[config.mk]
export PLATFORM = asap7
export DESIGN_NAME = demux_lane_fifo
export DESIGN_NICKNAME = d
export VERILOG_FILES = /design/src/rtl/demux_lane_fifo.sv
export SDC_FILE = /design/constraint.sdc
export NUM_CORES = 1
export LEC_CHECK = 0
export ABC_AREA = 1
export BUFFER_PORTS_ARGS = -buffer_cell BUFx3_ASAP7_75t_R
export CAP_MARGIN = 10
export CORE_MARGIN = 1
export CORE_UTILIZATION = 59
export CORNER = WC
export DETAILED_ROUTE_END_ITERATION = 7
export PLACE_DENSITY = 0.83
export SYNTH_ARGS = -nofsm -noshare
export SYNTH_HDL_FRONTEND = slang
export SYNTH_SLANG_ARGS = --single-unit
export TNS_END_PERCENT = 100
[constraint.sdc]
# times in ps, capacitances in fF
create_clock -name clk -period 536 [get_ports clk]
set_clock_uncertainty 20 [all_clocks]
set_input_delay 160.8 -clock clk [delete_from_list [all_inputs] [get_ports clk]]
set_output_delay 160.8 -clock clk [all_outputs]
set_load 2 [all_outputs]
[src/rtl/demux_lane_fifo.sv]
// Two-lane receive buffer behind the 1-to-2 demux; each lane feeds its own show-ahead FIFO, 1-cycle write-to-valid, no bypass.
// in_ready drops while the selected lane is full (a same-cycle pop does not free the slot); ovf_err latches a dropped word.

module lane_fifo #(
  parameter int DATA_W = 64,
  parameter int DEPTH  = 4,
  parameter int CNT_W  = $clog2(DEPTH) + 1
) (
  input  logic              clk,
  input  logic              rst,
  input  logic              wr_vld,
  input  logic [DATA_W-1:0] wr_dat,
  output logic              full,
  output logic              rd_vld,
  output logic [DATA_W-1:0] rd_dat,
  input  logic              rd_rdy,
  output logic [CNT_W-1:0]  count
);
  localparam int AW = $clog2(DEPTH);

  logic [DATA_W-1:0] mem [DEPTH];
  logic [AW-1:0]     wr_ptr;
  logic [AW-1:0]     rd_ptr;
  logic [CNT_W-1:0]  cnt;
  logic              wr_fire;
  logic              rd_fire;

  // full comes only from the registered count, so a pop never unblocks a write in the same cycle
  assign full    = (cnt == CNT_W'(DEPTH));
  assign rd_vld  = (cnt != '0);
  assign rd_dat  = mem[rd_ptr];
  assign wr_fire = wr_vld & ~full;
  assign rd_fire = rd_vld & rd_rdy;
  assign count   = cnt;

  always_ff @(posedge clk) begin
    if (wr_fire) mem[wr_ptr] <= wr_dat;
  end

  always_ff @(posedge clk) begin
    if (rst) begin
      wr_ptr <= '0;
      rd_ptr <= '0;
      cnt    <= '0;
    end else begin
      if (wr_fire) wr_ptr <= wr_ptr + AW'(1);
      if (rd_fire) rd_ptr <= rd_ptr + AW'(1);
      if (wr_fire && !rd_fire)      cnt <= cnt + CNT_W'(1);
      else if (!wr_fire && rd_fire) cnt <= cnt - CNT_W'(1);
    end
  end
endmodule

module demux_lane_fifo #(
  parameter int DATA_W = 64,
  parameter int DEPTH  = 4,
  parameter int CNT_W  = $clog2(DEPTH) + 1
) (
  input  logic              clk,
  input  logic              rst,
  input  logic              in_valid,
  input  logic              in_sel,
  input  logic [DATA_W-1:0] y0,
  input  logic [DATA_W-1:0] y1,
  output logic              in_ready,
  output logic              out0_valid,
  output logic [DATA_W-1:0] out0_data,
  input  logic              out0_ready,
  output logic              out1_valid,
  output logic [DATA_W-1:0] out1_data,
  input  logic              out1_ready,
  output logic [CNT_W-1:0]  count0,
  output logic [CNT_W-1:0]  count1,
  output logic              ovf_err
);
  logic full0;
  logic full1;
  logic wr0_vld;
  logic wr1_vld;

  assign in_ready = in_sel ? ~full1 : ~full0;
  // the unselected lane's bus is ignored even if the demux leaves it non-zero
  assign wr0_vld  = in_valid & ~in_sel & ~full0;
  assign wr1_vld  = in_valid &  in_sel & ~full1;

  lane_fifo #(.DATA_W(DATA_W), .DEPTH(DEPTH), .CNT_W(CNT_W)) u_lane0 (
    .clk    (clk),
    .rst    (rst),
    .wr_vld (wr0_vld),
    .wr_dat (y0),
    .full   (full0),
    .rd_vld (out0_valid),
    .rd_dat (out0_data),
    .rd_rdy (out0_ready),
    .count  (count0)
  );

  lane_fifo #(.DATA_W(DATA_W), .DEPTH(DEPTH), .CNT_W(CNT_W)) u_lane1 (
    .clk    (clk),
    .rst    (rst),
    .wr_vld (wr1_vld),
    .wr_dat (y1),
    .full   (full1),
    .rd_vld (out1_valid),
    .rd_dat (out1_data),
    .rd_rdy (out1_ready),
    .count  (count1)
  );

  always_ff @(posedge clk) begin
    if (rst)                       ovf_err <= 1'b0;
    else if (in_valid && !in_ready) ovf_err <= 1'b1;
  end
endmodule

==> results.md <==
- Number of port buffers: between 200 and 300
- Wirelength per Cell: approximately 2.3 um
- Initial core utilization: around three fifths
- Die area: roughly 680 sq um
- # rows: slightly below 90
- Outcome: finished, violations left
- DRC violations left: 0
- Pwr dens: about 9600 mW/mm^2
- Worst r2r dst: u_lane1.mem[0][28]
- CP max stage cell: DFFHQNx3
- Non-Filler Instances: around 3,000
- R2R depth: 8
- Hold Crit Class: input port to flip-flop
- Final setup viols: 129
- CP Cell Sequence: BUFx12f, BUFx16f, AO21x1, AO21x1, NAND2x1, BUFx3
- Leakage: approximately 4.9 uW
- Drt first pass iters: 4
- Failing checks: setup timing
- RR Startpoint: u_lane1.count[1]
- Slowest stage delay, CP: ~110 ps
- Worst Setup End Kind: primary output
- GPL Wtd Cong: 0.566
- Area added between synthesis and finish: 13.1%
- Clk Latency, worst-skew pair: roughly 140 ps
- Area contributors post-synth: DFFHQNx1, AO21x1, NAND2x1, OAI21x1, OA21x2
- Mapped Area: about 340 sq um
- Die W: about 26 um
- Tightest Pin Transition: around 260 ps
- H-tree levels: 1
- Mean post-synth cell area: 0.132 sq um
- Max Cap Viol: 0
- Dominant cell type by area after synthesis: DFFHQNx1
- Critical path class: flip-flop to primary output
- Worst Setup Slack, final: -133 ps
- Vias per cell: ~7.8
- Flop2flop setup slack: 66 ps
- GR Util M2: a little over a quarter
- Ant diodes: 0
- Clk slew on worst S/H paths: roughly 25 ps
- Via count: 23,400
- Distinct cells, synth: 23
- Clk sinks: about 530
- Worst-case hold slack: ~23 ps
- Finished Core Util: 67.5%
- Final slew viol count: 0
- Post-DP Area: roughly 370 sq um
- Placed Cells: around 2,900
- Crit-path most repeated cell: AO21x1
- First-pass GRT wire length: between 10 and 15 mm
- VDD IR max: roughly 3.2 mV
- Vias in the first global route: roughly 22,000
- Fill cell count: about 2,700
- Most Crowded Layer GR: M2
- CTS Root Cell: BUFx8
- Post-cts hold buffer count: 0
- Register area share after synthesis: 45.6%
- Post-route cell area: ~380 sq um
- Clk buf depth: 3
- Critical path arrival: approximately 490 ps
- Critical path data required time: ~360 ps
- Share of layout cells above drive strength 1: 22.0%
- Max Freq: roughly 1500 MHz
- Crit Path Max Fanout: 27
- Post-DP HPWL: ~4.8 mm
- YS warnings: 1
- Final wirelength: 7.02 mm
- Core area: around 570 sq um
- Top cell type's share of synthesized area: between 40% and 50%
- Critical Path Source Type: flip-flop
- Initial DRC Count: 481
- Total CTS buffers: 29
- Final period demand of the worst path: 669 ps
- Post-route ant nets: 0
- GR Layer Usage M4: 2.84%
- Syn Inst Count: ~2,600
- Die Ht: 26.0 um
- Final Hold Violating Endpoints: 0
- Yosys reg bits: between 500 and 600
- Total track usage: between 10% and 20%
- CP endpoint: out0_data[12]
- Final period util: 125%
- M3 Resource Use GR: between 20% and 30%
- Pin count of the biggest net entering global routing: between 80 and 90
- I/O pin count: 272
- Syn Nets: approximately 2,700
- CTS tree: done
- Grt total ovfl: 0
- Max_slew headroom: about a fifth
- # nets final: 2,947
- RSZ-0062 raised after global routing: yes
## critical path: cells and delay by family (launching register included)
family                 cells  cell delay [ps]
AOI/OAI and AO/OA          2               79
buffers and inverters      3              114
and+or+nand+nor            1               22
DFF                        1              113
## stage by stage
step                      power (uW)  setup slack (ps)  setup TNS (ps)
after floorplan                 2620              34.2               0
after global placement          2930            -0.773           -1.56
after detailed placement        2960             -4.92           -19.4
after CTS                       3680              -129          -15623
after global routing            3790              -145          -17820
final                           3680              -133          -15596
## layout by cell type (no fill, tap or decap), types with 3 or more instances in the layout
| cell | count |
|---|---|
| BUFx3 | 291 |
| DFFHQNx3 | 3 |
| AND2x2 | 6 |
| NOR2x1 | 140 |
| AO21x1 | 771 |
| OAI21x1 | 268 |
| BUFx10 | 7 |
| BUFx8 | 4 |
| BUFx16f | 29 |
| BUFx12f | 18 |
| NAND2x1 | 404 |
| INVx2 | 4 |
| BUFx5 | 8 |
| INVx1 | 81 |
| INVx5 | 3 |
| BUFx6f | 50 |
| BUFx24 | 4 |
| INVx3 | 6 |
| BUFx4f | 9 |
| AOI21x1 | 6 |
| BUFx2 | 36 |
| DFFHQNx1 | 526 |
| OA21x2 | 133 |
| OR3x1 | 3 |
| AND3x1 | 7 |
## registers in the layout, summed over array words and instances, names as in the netlist, named ones only
signal          count
ovf_err             1
u_lane0.mem       256
u_lane0.count       3
u_lane1.mem       256
u_lane1.count       3
u_lane1.rd_ptr      2
u_lane1.wr_ptr      2
u_lane0.rd_ptr      2
u_lane0.wr_ptr      2
## synthesized netlist by cell type, drive strengths merged
master  number
NOR2       141
AND3         7
INV         90
NAND3        2
AO21       771
XOR2         1
AOI21        6
DFFHQN     531
OR3          3
NAND2      406
XNOR2        1
BUF        209
FA           1
OA21       133
AND2         6
OAI21      268
## report_power, final
part / internal (uW) / total (uW) / switching (uW)
Combinational: 742 / 1340 / 591
Clock: 383 / 698 / 316
Sequential: 1450 / 1650 / 192
## routing by layer
layer,wire length [um],share of wire (%),vias up
M7,0,0,-
M6,0,0,0
M5,203,2.9,0
M4,822,12,190
M3,3510,50,1484
M2,2490,35,12600
M1,-,-,9107
## repair_timing
item	CTS	global route
hold endpoints to repair	0	0
endpoints found under the setup margin	130	130
pin swaps	18	15
cloned	8	6
setup buffers	3	1
gates resized for setup	76	16
## kinds of logic (layout without fill, tap and decap cells)
family / count (synthesis) / after routing / share of synthesized area (%)
adder cells (fa/ha/maj): 1 / 1 / 0.0601
flip-flops: 531 / 531 / 45.6
XOR/XNOR: 2 / 2 / 0.0945
AO/OA/AOI/OAI: 1178 / 1178 / 33.3
buffers and inverters: 299 / 555 / 6.29
AND/OR/NAND/NOR: 565 / 565 / 14.7
## how the worst min path moves through the flow
stage	startpoint	end	slack [ps]	depth (start not counted)
4_1_cts	rst	u_lane0.count[1]	17	2
3_3_place_gp	u_lane0.mem[3][12]	u_lane0.mem[3][12]	54	1
2_1_floorplan	u_lane0.mem[3][17]	u_lane0.mem[3][17]	53	1
5_1_grt	rst	u_lane0.count[0]	16	2
6_report	rst	u_lane0.count[1]	23	2
3_5_place_dp	u_lane0.mem[3][51]	u_lane0.mem[3][51]	55	1
## final cells by class
cell class                 count  area (sq um)  share of cell area (%)
clock buffer                  44          12.2                    3.17
clock inverter                 7         0.642                   0.167
inverter                      90          4.43                    1.15
multi-input combinational   1746           163                    42.5
sequential                   531           155                    40.4
tap                          176          5.13                    1.34
timing repair buffer         414          43.3                    11.3
Power figures use the tool's default switching activity.
